File: src/rtl/trdb_branch_map_if.sv
// Branch map bus: retire/flush inputs from the trace core and the
// map/count/flag outputs consumed by trdb_priority and the emitter.
interface trdb_branch_map_if #(
  parameter int unsigned MAX_BRANCHES = 31,
  parameter int unsigned CNT_W        = $clog2(MAX_BRANCHES + 1)
);
  logic                    valid_i;
  logic                    branch_i;
  logic                    branch_taken_i;
  logic                    flush_i;
  logic [MAX_BRANCHES-1:0] map_o;
  logic [CNT_W-1:0]        branches_o;
  logic                    is_full_o;
  logic                    is_empty_o;
  logic                    overflow_o;

  modport master (
    output valid_i, branch_i, branch_taken_i, flush_i,
    input  map_o, branches_o, is_full_o, is_empty_o, overflow_o
  );

  modport slave (
    input  valid_i, branch_i, branch_taken_i, flush_i,
    output map_o, branches_o, is_full_o, is_empty_o, overflow_o
  );
endinterface

File: src/rtl/trdb_branch_map.sv
// Accumulates retired conditional branch outcomes into a format-1 branch map.
// Bit value 1 means NOT taken; unused bits above the count stay 0.
module trdb_branch_map #(
  parameter int unsigned MAX_BRANCHES = 31,
  parameter int unsigned CNT_W        = $clog2(MAX_BRANCHES + 1)
) (
  input  logic              clk_i,
  input  logic              rst_i,
  trdb_branch_map_if.slave  bus
);

  logic [MAX_BRANCHES-1:0] map_q, map_d;
  logic [CNT_W-1:0]        cnt_q, cnt_d;
  logic                    overflow_q, overflow_d;

  logic                    push;
  logic                    nt_bit;
  logic                    full;

  assign push   = bus.valid_i & bus.branch_i;
  assign nt_bit = ~bus.branch_taken_i;
  assign full   = (cnt_q == CNT_W'(MAX_BRANCHES));

  always_comb begin
    map_d      = map_q;
    cnt_d      = cnt_q;
    overflow_d = overflow_q;
    if (bus.flush_i) begin
      // The flush consumes the pre-edge map; a same-cycle branch opens the fresh one.
      map_d = '0;
      cnt_d = '0;
      if (push) begin
        map_d = {{(MAX_BRANCHES-1){1'b0}}, nt_bit};
        cnt_d = CNT_W'(1);
      end
    end else if (push) begin
      if (full) begin
        overflow_d = 1'b1;
      end else begin
        map_d = map_q | ({{(MAX_BRANCHES-1){1'b0}}, nt_bit} << cnt_q);
        cnt_d = cnt_q + CNT_W'(1);
      end
    end
  end

  always_ff @(posedge clk_i) begin
    if (rst_i) begin
      map_q      <= '0;
      cnt_q      <= '0;
      overflow_q <= 1'b0;
    end else begin
      map_q      <= map_d;
      cnt_q      <= cnt_d;
      overflow_q <= overflow_d;
    end
  end

  assign bus.map_o      = map_q;
  assign bus.branches_o = cnt_q;
  assign bus.is_full_o  = full;
  assign bus.is_empty_o = (cnt_q == '0);
  assign bus.overflow_o = overflow_q;

endmodule

File: src/flat_wrapper.sv
// flat-port wrapper written by rule: the top's interface ports become plain ports
module trdb_branch_map_flat 
#(
  parameter int unsigned MAX_BRANCHES = 31,
  parameter int unsigned CNT_W        = $clog2(MAX_BRANCHES + 1)
)
  (clk_i, rst_i, bus_valid_i, bus_branch_i, bus_branch_taken_i, bus_flush_i, bus_map_o, bus_branches_o, bus_is_full_o, bus_is_empty_o, bus_overflow_o);
  trdb_branch_map_if #(.MAX_BRANCHES(MAX_BRANCHES), .CNT_W(CNT_W)) bus_i ();
  input  logic clk_i;
  input  logic rst_i;
  input wire logic [$bits(bus_i.valid_i)-1:0] bus_valid_i;
  input wire logic [$bits(bus_i.branch_i)-1:0] bus_branch_i;
  input wire logic [$bits(bus_i.branch_taken_i)-1:0] bus_branch_taken_i;
  input wire logic [$bits(bus_i.flush_i)-1:0] bus_flush_i;
  output wire logic [$bits(bus_i.map_o)-1:0] bus_map_o;
  output wire logic [$bits(bus_i.branches_o)-1:0] bus_branches_o;
  output wire logic [$bits(bus_i.is_full_o)-1:0] bus_is_full_o;
  output wire logic [$bits(bus_i.is_empty_o)-1:0] bus_is_empty_o;
  output wire logic [$bits(bus_i.overflow_o)-1:0] bus_overflow_o;
  assign bus_i.valid_i = bus_valid_i;
  assign bus_i.branch_i = bus_branch_i;
  assign bus_i.branch_taken_i = bus_branch_taken_i;
  assign bus_i.flush_i = bus_flush_i;
  assign bus_map_o = bus_i.map_o;
  assign bus_branches_o = bus_i.branches_o;
  assign bus_is_full_o = bus_i.is_full_o;
  assign bus_is_empty_o = bus_i.is_empty_o;
  assign bus_overflow_o = bus_i.overflow_o;
  trdb_branch_map #(.MAX_BRANCHES(MAX_BRANCHES), .CNT_W(CNT_W)) u_core (.clk_i(clk_i), .rst_i(rst_i), .bus(bus_i));
endmodule
File: config.mk
export PLATFORM = asap7
export DESIGN_NAME = trdb_branch_map_flat
export DESIGN_NICKNAME = d
export VERILOG_FILES = /design/src/rtl/trdb_branch_map_if.sv /design/src/rtl/trdb_branch_map.sv /design/src/flat_wrapper.sv
export SDC_FILE = /design/constraint.sdc
export NUM_CORES = 1
export LEC_CHECK = 0
export ABC_AREA = 1
export BUFFER_PORTS_ARGS = -buffer_cell BUFx4_ASAP7_75t_R
export CORE_UTILIZATION = 55
export CORNER = BC
export DETAILED_ROUTE_END_ITERATION = 8
export PLACE_DENSITY = 0.81
export REMOVE_ABC_BUFFERS = 1
export SYNTH_ARGS = -nofsm -noshare
export SYNTH_HDL_FRONTEND = slang
export SYNTH_SLANG_ARGS = --single-unit
export TNS_END_PERCENT = 1
File: constraint.sdc
# times in ps, capacitances in fF
create_clock -name clk_i -period 505 [get_ports clk_i]
set_input_delay 151.5 -clock clk_i [delete_from_list [all_inputs] [get_ports clk_i]]
set_output_delay 151.5 -clock clk_i [all_outputs]
set_load 3 [all_outputs]
==> flow_summary_export.csv, run 1 <==
group,metric,value,unit
worst_setup_path,slowest_delay,69,ps
yosys,yosys-top-cells-area,"DFFHQNx1 (40%), AOI21x1 (8.2%), NAND2x1 (7.4%), NOR2x1 (7.1%), INVx1 (7.0%)",
route,first_pass_iters,3,
place,port_buffers,44,
grt,grt_max_degree,21,
yosys,ys_async_sr_fraction,0,%
die,die-area,81.2,µm²
route,wl_m4,43,µm
final_layout,nets,271,
clocking,cts-buffers-inserted,5,
route,drt_iter0_markers,27,
die,die_y,9.01,µm
clocking,clk-insertion-delay-late,37,ps
yosys,avgSynthCellArea,0.122,µm²
worst_setup_path,critical_path_arrival,224,ps
clocking,cts_resized,0,
yosys,synth_top_area_share,39.9,%
yosys,synth_cell_types,24,
timing,worstMarginPinSlew,104,ps
pwr,intPower,0.143,mW
place,pre_cts_ws,163,ps
pwr,netSwitchingPower,0.0469,mW
timing,relSlewSlack,67.6,%
yosys,synth_cells,222,
worst_setup_path,worst_setup_path_start_kind,"flip-flop",
timing,fin_skew,3.10,ps
timing,setup-tns-final,0,ps
die,initial_core_util,57.5,%
worst_setup_path,crit_top_cell,"NAND2x1",
clocking,cts_setup_buffers,0,
run,drv_cap,0,
timing,timing.final.crit_share,74.4,%
timing,rsz0062_at_grt,"no",
place,dp_hpwl,362,µm
place,place_congestion,0.497,
route,wl_m2,168,µm
grt,grt_pass1_wl,764,µm
clocking,clkTransAtPathRegs,23,ps
pwr,power_frac_seq,58.6,%
die,rows,25,
timing,setup_ws,129,ps
timing,fin_crit,376,ps
pwr,netSwitchingFraction,24.7,%
route,drc,0,
timing,hold_viol,0,
worst_setup_path,worst_ep_required_time,354,ps
timing,setup_viol_count_final,0,
route,ant_nets,0,
pwr,vdd_ir_drop_max,1.54,mV
yosys,synth_flop_cell,"DFFHQNx1",
worst_setup_path,critPathMaxFanout,11,
route,post_drt_wl_per_cell,1.41,µm
yosys,syn-cell-area,27.0,µm²
die,pin_count,45,
route,avgViaCountPerCell,5.74,
pwr,powerDensity,5830,nW/µm²
final_layout,layout_commonest_cell,"BUFx4",
die,core,47.0,µm²
worst_setup_path,end_kind,"primary output",
clocking,clock_sinks,37,
final_layout,utilization,69.3,%
grt,grt_pass1_vias,1733,
worst_setup_path,worst_path_max_delay_cell,"DFFHQNx1",
final_layout,n_antenna_cell,0,
final_layout,drive_gt1_share,32.6,%
yosys,ys.warnings.count,1,
final_layout,area_delta_synth_final,20.6,%
yosys,ys_ff_latch,37,
pwr,p_leak,20.7,nW
die,dieWidth,9.01,µm
route,wl_m3,216,µm
grt,grt_overflow,0,
min_path,hp-class,"flip-flop to flip-flop",
clocking,clock_path_buffers,2,
worst_setup_path,cp_cell_sequence,"INVx2, NAND2x1, NOR2x1, NAND2x1, INVx1, BUFx4",
pwr,pwr-share-comb,9.6,%
clocking,cts_hold_buf,0,
pwr,p_clk_share,31.8,%
run_status,status,"finished clean",
route,vias,1802,
clocking,htreeDepth,2,
route,wirelength,443,µm
yosys,ys_seq_area_share,39.9,%
grt,grt_usage,7.59,%
worst_setup_path,crit_type,"flip-flop to primary output",
clocking,tritoncts,"built",
timing,fmax,2660,MHz
timing,maxSlewViolCount,0,
final_layout,final_cell_mix,"BUFx4 (44), INVx1 (43), DFFHQNx1 (37), NAND2x1 (23), NOR2x1 (22)",
clocking,root_buffer,"BUFx2",
yosys,yosysTopAreaCell,"DFFHQNx1",
layout make-up:
class | count | area [µm²]
clock buffer | 6 | 0.598
fill | 268 | 14.4
inverter | 48 | 2.23
multi-input combinational | 128 | 12.9
sequential | 37 | 10.8
tap | 50 | 1.46
timing repair buffer | 45 | 4.58
metal layers:
layer	up-vias	track usage, %	share of wire [%]
M1	758	-	-
M2	931	15.9	38
M3	87	14.9	49
M4	26	4.01	9.7
M5	0	2.34	3.4
M6	0	0	0
M7	-	0	0
state kept, by name, summed over array words and instances, names as in the netlist:
register / flops
u_core.bus.map_o: 31
u_core.bus.branches_o: 5
u_core.bus.overflow_o: 1
cells in the mapped netlist, types with 2 or more instances:
cell      number
NAND3x1        4
AND2x2        17
INVx1         43
AO21x1         9
BUFx6f         5
OA21x2         9
OAI21x1        4
NAND2x1       23
BUFx2          2
NOR2x1        22
AND3x1        13
AOI21x1       19
DFFHQNx1      37
NOR2x2         2
INVx2          3
AOI211x1       2
worst max-delay path: cells and delay by family (launching register included):
family                 cells  cell delay (ps)
AND/OR/NAND/NOR            3               60
buffers and inverters      3               54
flip-flops                 1               69
through the flow:
| step | power (mW) | std cells | hold slack, ps | area [µm²] |
|---|---|---|---|---|
| 3_3_place_gp | 0.134 | 308 | 36.2 | 32.0 |
| 2_1_floorplan | 0.129 | 213 | 35.3 | 26.0 |
| 4_1_cts | 0.191 | 314 | 37.0 | 32.6 |
| 6_report | 0.190 | 314 | 36.9 | 32.6 |
| 3_5_place_dp | 0.134 | 308 | 36.5 | 32.0 |
| 5_1_grt | 0.194 | 314 | 38.1 | 32.6 |
power groups by stage:
stage	registers, mW	clock network [mW]	logic (mW)
floorplan	0.116	0	0.0131
CTS	0.111	0.0609	0.0183
detailed placement	0.116	0	0.0183
global placement	0.116	0	0.0182
finish	0.111	0.0605	0.0182
global route	0.112	0.0638	0.0190
logic make-up after synthesis:
family	share of synthesized area, %
flops	39.9
compound gates	18.0
buf+inv	12.2
simple gates	29.9
final timing paths:
kind                                               from                                 to  slack, ps  cells after the start
setup / recovery  u_core.bus.branches_o[2]$_SDFFE_PP0P_                      bus_is_full_o        129                      6
hold / removal         u_core.bus.map_o[1]$_SDFFE_PP0P_   u_core.bus.map_o[1]$_SDFFE_PP0P_         37                      1
setup reg to reg  u_core.bus.branches_o[2]$_SDFFE_PP0P_  u_core.bus.map_o[30]$_SDFFE_PP0P_        289                      6
hold reg to reg        u_core.bus.map_o[1]$_SDFFE_PP0P_   u_core.bus.map_o[1]$_SDFFE_PP0P_         37                      1
(Power assumes the default switching activity.)
==> run 2: changes to the inputs <==
Settings changed: CORE_UTILIZATION 55 to 49, PLACE_DENSITY 0.81 to 0.77.
Clock period 505 ps to 305 ps, I/O delays scaled along.
==> run 2 against run 1 <==
Against the previous run: sequential share of layout area down 0.74 points; final cell count increased by 2.9%; register-to-register slack lost 200 ps; power up 87%; clock power rose by 130%; sequential power is 66% higher; global-route usage is 0.97 points lower; clock skew increased by 0.35 ps; worst setup slack got worse by 110 ps; wire length increased by 0.45%; largest power group unchanged.
==> flow_summary_export.csv, run 2 (synthesized netlist as in run 1, its figures left out) <==
group,metric,value,unit
min_path,hp-class,"flip-flop to flip-flop",
route,vias,1816,
grt,grt_pass1_vias,1706,
route,wl_m4,43,µm
clocking,clock_path_buffers,2,
final_layout,n_antenna_cell,0,
route,post_drt_wl_per_cell,1.38,µm
die,core,53.9,µm²
clocking,cts_resized,0,
route,first_pass_iters,2,
timing,whs,37.1,ps
clocking,tritoncts,"built",
die,dieWidth,9.43,µm
route,wl_m2,169,µm
clocking,root_buffer,"BUFx2",
final_layout,final_cell_mix,"BUFx4 (44), INVx1 (43), DFFHQNx1 (36), NAND2x1 (23), NOR2x1 (22)",
place,dp_hpwl,354,µm
clocking,cts_setup_buffers,0,
timing,setup-tns-final,0,ps
timing,setup_viol_count_final,0,
timing,relSlewSlack,77.7,%
worst_setup_path,critPathMaxFanout,6,
final_layout,largest_reg_flops,31,
timing,hold_viol,0,
die,die-area,88.9,µm²
timing,worstMarginPinSlew,71.4,ps
worst_setup_path,worst_ep_required_time,214,ps
worst_setup_path,worst_path_max_delay_cell,"DFFHQNx2",
place,port_buffers,44,
worst_setup_path,slowest_delay,58,ps
final_layout,nets,274,
die,rows,27,
route,wirelength,445,µm
worst_setup_path,crit_top_cell,"NAND2x1",
worst_setup_path,timing.critical_path.buf_inv,2,
grt,grt_pass1_wl,744,µm
route,avgViaCountPerCell,5.62,
worst_setup_path,cp_cell_sequence,"NOR2x2, NAND2x1, NOR2x1, NAND2x1, INVx1, BUFx4",
worst_setup_path,end_kind,"primary output",
worst_setup_path,crit_type,"flip-flop to primary output",
grt,grt_max_degree,20,
clocking,clock_sinks,37,
worst_setup_path,critical_path_arrival,197,ps
clocking,cts_hold_buf,0,
timing,fin_skew,3.45,ps
place,place_congestion,0.494,
clocking,clkTransAtPathRegs,26,ps
timing,fin_crit,289,ps
worst_setup_path,cpLargestDelayFamily,"simple AND/OR/NAND/NOR gates",
route,drt_iter0_markers,4,
die,die_y,9.43,µm
grt,grt_usage,6.62,%
route,drc,0,
final_layout,area_delta_synth_final,23.5,%
final_layout,layout_commonest_cell,"BUFx4",
route,wl_m3,215,µm
pwr,vdd_ir_drop_max,2.98,mV
timing,rsz0062_at_grt,"no",
route,ant_nets,0,
pwr,p_leak,21.5,nW
run,drv_cap,0,
place,dp.cells,315,
timing,timing.final.crit_share,94.7,%
worst_setup_path,worst_setup_path_start_kind,"flip-flop",
die,initial_core_util,50.1,%
clocking,clk-insertion-delay-late,39,ps
die,pin_count,45,
pwr,powerDensity,10700,nW/µm²
run_status,status,"finished clean",
timing,fmax,3460,MHz
final_layout,fin_cells,323,
clocking,htreeDepth,2,
timing,maxSlewViolCount,0,
final_layout,drive_gt1_share,34.2,%
clocking,cts-buffers-inserted,5,
grt,grt_overflow,0,
## run 2: where the power goes
part           total (mW)  leakage, nW  internal, mW  switching [mW]
sequential          0.184         6.14         0.183         0.00136
clock               0.141        0.810        0.0753          0.0652
combinational      0.0312         14.5        0.0105          0.0207
total               0.356         21.5         0.269          0.0873
## run 2: cell type report
type / instances / area [µm²]
Inverter: 48 / 2.23
Clock inverter: 1 / 0.0729
Sequential cell: 37 / 10.8
Timing Repair Buffer: 48 / 4.84
Multi-Input combinational cell: 128 / 12.9
Fill cell: 314 / 20.5
Clock buffer: 7 / 0.919
Tap cell: 54 / 1.57
## run 2: routing by layer
metal | share of wire, % | vias to the layer above | track usage [%]
M7 | 0 | - | 0
M6 | 0 | 0 | 0
M5 | 3.8 | 0 | 2.63
M4 | 9.7 | 30 | 3.26
M3 | 48 | 81 | 13.0
M2 | 38 | 939 | 13.4
M1 | - | 766 | -
## run 2: worst paths after layout
check	from	to	slack (ps)	cells past startpoint
setup reg to reg	u_core.bus.branches_o[3]$_SDFFE_PP0P_	u_core.bus.map_o[27]$_SDFFE_PP0P_	93	6
setup / recovery	u_core.bus.branches_o[0]$_SDFFE_PP0P_	bus_is_full_o	16	6
hold reg to reg	u_core.bus.map_o[16]$_SDFFE_PP0P_	u_core.bus.map_o[16]$_SDFFE_PP0P_	37	1
hold / removal	u_core.bus.map_o[16]$_SDFFE_PP0P_	u_core.bus.map_o[16]$_SDFFE_PP0P_	37	1
## run 2: stage by stage
| stage | util [%] | cell area (µm²) | setup slack, ps | power (mW) |
|---|---|---|---|---|
| 6_report | 61.9 | 33.4 | 16.0 | 0.356 |
| 5_1_grt | 61.9 | 33.4 | 6.42 | 0.364 |
| 4_1_cts | 61.9 | 33.4 | 5.38 | 0.357 |
| 3_5_place_dp | 60.0 | 32.4 | 52.2 | 0.223 |
| 3_3_place_gp | 60.0 | 32.4 | 55.7 | 0.223 |
| 2_1_floorplan | - | 26.0 | 52.1 | 0.214 |
==> run 3: changes to the inputs <==
Settings changed: CORE_UTILIZATION 49 to 55, PLACE_DENSITY 0.77 to 0.81.
Clock period 305 ps to 350 ps, I/O delays scaled along.
==> run 3 against run 2 <==
Against the previous run: wire length fell by 1.6%; power shrank 25%; cell area fell by 1.9%; non-clock buffer count shrank 1; core utilization rose by 7.8 points; first-iteration DRC count increased to 3.8 times the previous value; clock-buffer cell count grew 1; critical endpoint unchanged; largest cell class unchanged; largest power group unchanged.
==> flow_summary_export.csv, run 3 (synthesized netlist as in run 1, its figures left out) <==
group,metric,value,unit
run_status,status,"finished clean",
route,first_pass_iters,2,
run,drv_cap,0,
die,die-area,81.2,µm²
worst_setup_path,crit_type,"flip-flop to primary output",
die,rows,25,
timing,timing.final.crit_share,90.9,%
worst_setup_path,cpLargestDelayFamily,"simple AND/OR/NAND/NOR gates",
clocking,clock_path_buffers,2,
final_layout,n_antenna_cell,0,
timing,setup_viol_count_final,0,
route,post_drt_wl_per_cell,1.38,µm
worst_setup_path,worst_setup_path_start_kind,"flip-flop",
route,drc,0,
grt,grt_max_degree,20,
pwr,powerDensity,8150,nW/µm²
route,wl_m2,170,µm
route,wl_m4,46,µm
clocking,cts_resized,0,
worst_setup_path,worst_ep_required_time,245,ps
timing,relSlewSlack,72.6,%
final_layout,layout_commonest_cell,"BUFx4",
final_layout,final_area,32.8,µm²
worst_setup_path,end_kind,"primary output",
clocking,cts_setup_buffers,0,
worst_setup_path,slowest_delay,68,ps
timing,fmax,3140,MHz
timing,rsz0062_at_grt,"no",
worst_setup_path,worst_path_max_delay_cell,"DFFHQNx1",
clocking,cts_hold_buf,0,
min_path,holdPathStages,1,
final_layout,drive_gt1_share,33.6,%
clocking,clock_sinks,37,
die,pin_count,45,
worst_setup_path,cp_cell_sequence,"NOR2x2, NAND2x1, NOR2x1, NAND2x1, INVx1, BUFx4",
worst_setup_path,crit_top_cell,"NAND2x1",
route,vias,1793,
clocking,clkTransAtPathRegs,24,ps
clocking,root_buffer,"BUFx2",
die,die_y,9.01,µm
clocking,cts-buffers-inserted,5,
timing,hold_viol,0,
grt,grt_usage,7.41,%
die,dieWidth,9.01,µm
final_layout,area_delta_synth_final,21.2,%
worst_setup_path,critPathMaxFanout,8,
place,place_area,32.2,µm²
worst_setup_path,cp.depth,6,
route,drt_iter0_markers,15,
timing,worstMarginPinSlew,87.7,ps
grt,grt_pass1_wl,742,µm
route,wirelength,438,µm
final_layout,utilization,69.7,%
final_layout,largest_reg_flops,31,
min_path,hp-class,"flip-flop to flip-flop",
worst_setup_path,timing.critical_path.buf_inv,2,
route,wl_m3,200,µm
die,initial_core_util,57.5,%
clocking,tritoncts,"built",
final_layout,nets,273,
clocking,htreeDepth,2,
timing,fin_skew,3.17,ps
route,avgViaCountPerCell,5.64,
final_layout,ff_latch_area,10.8,µm²
grt,grt_overflow,0,
route,ant_nets,0,
timing,setup-tns-final,0,ps
place,dp_hpwl,355,µm
final_layout,multi_input_area,12.9,µm²
final_layout,fill_cells,269,
grt,grt_pass1_vias,1700,
place,place_congestion,0.494,
worst_setup_path,critical_path_arrival,213,ps
pwr,p_leak,20.8,nW
die,core,47.0,µm²
place,port_buffers,44,
clocking,clk-insertion-delay-late,38,ps
timing,fin_crit,318,ps
pwr,vdd_ir_drop_max,2.04,mV
timing,maxSlewViolCount,0,
final_layout,final_cell_mix,"BUFx4 (44), INVx1 (43), DFFHQNx1 (37), NAND2x1 (23), NOR2x1 (22)",
worst_setup_path,reg2regPathDepth,6,
## run 3: changes by cell type in the layout (fill, tap and decap cells not counted), sizes merged
cell,before,now
INV,49,48
## run 3: area by class of cell
class,count,share of cell area (%)
clock buffers,8,1.78
inverters,48,6.81
multi-input cells,128,39.5
flip-flops and latches,37,32.9
well taps,50,4.45
repair buffers,47,14.5
## run 3: power breakdown
part | leakage [nW] | switching [mW] | internal [mW]
Sequential | 6.10 | 0.00157 | 0.159
Clock | 0.348 | 0.0496 | 0.0301
Combinational | 14.4 | 0.0176 | 0.00900
Total | 20.8 | 0.0688 | 0.198
## run 3: stage by stage
step / hold WS, ps / power, mW / setup WS, ps / cells
final: 36.8 / 0.267 / 31.8 / 318
after global routing: 38.3 / 0.274 / 22.4 / 318
after CTS: 37.0 / 0.269 / 31.2 / 318
after detailed placement: 36.3 / 0.194 / 76.0 / 310
after global placement: 36.1 / 0.194 / 78.1 / 310
after floorplan: 35.3 / 0.186 / 83.6 / 213
## run 3: worst reg2reg max path, stage delays in order (launching register included)
cell and delay (ps):
DFFHQNx1 58, INVx2 30, NAND3x2 27, OAI21x1 24, NAND2x2 34, NAND2x1 16, AOI21x1 10
## run 3: worst paths after layout
check	start	endpoint	slack [ps]
setup / recovery	u_core.bus.branches_o[1]$_SDFFE_PP0P_	bus_is_full_o	32
setup reg to reg	u_core.bus.branches_o[3]$_SDFFE_PP0P_	u_core.bus.map_o[28]$_SDFFE_PP0P_	138
hold reg to reg	u_core.bus.map_o[1]$_SDFFE_PP0P_	u_core.bus.map_o[1]$_SDFFE_PP0P_	37
hold / removal	u_core.bus.map_o[1]$_SDFFE_PP0P_	u_core.bus.map_o[1]$_SDFFE_PP0P_	37
## run 3: metal layers
metal | vias to the layer above | track usage (%) | share of wire, %
M1 | 764 | - | -
M2 | 923 | 15.1 | 39
M3 | 82 | 14.4 | 46
M4 | 24 | 3.96 | 11
M5 | 0 | 2.94 | 4.6
M6 | 0 | 0 | 0
M7 | - | 0 | 0
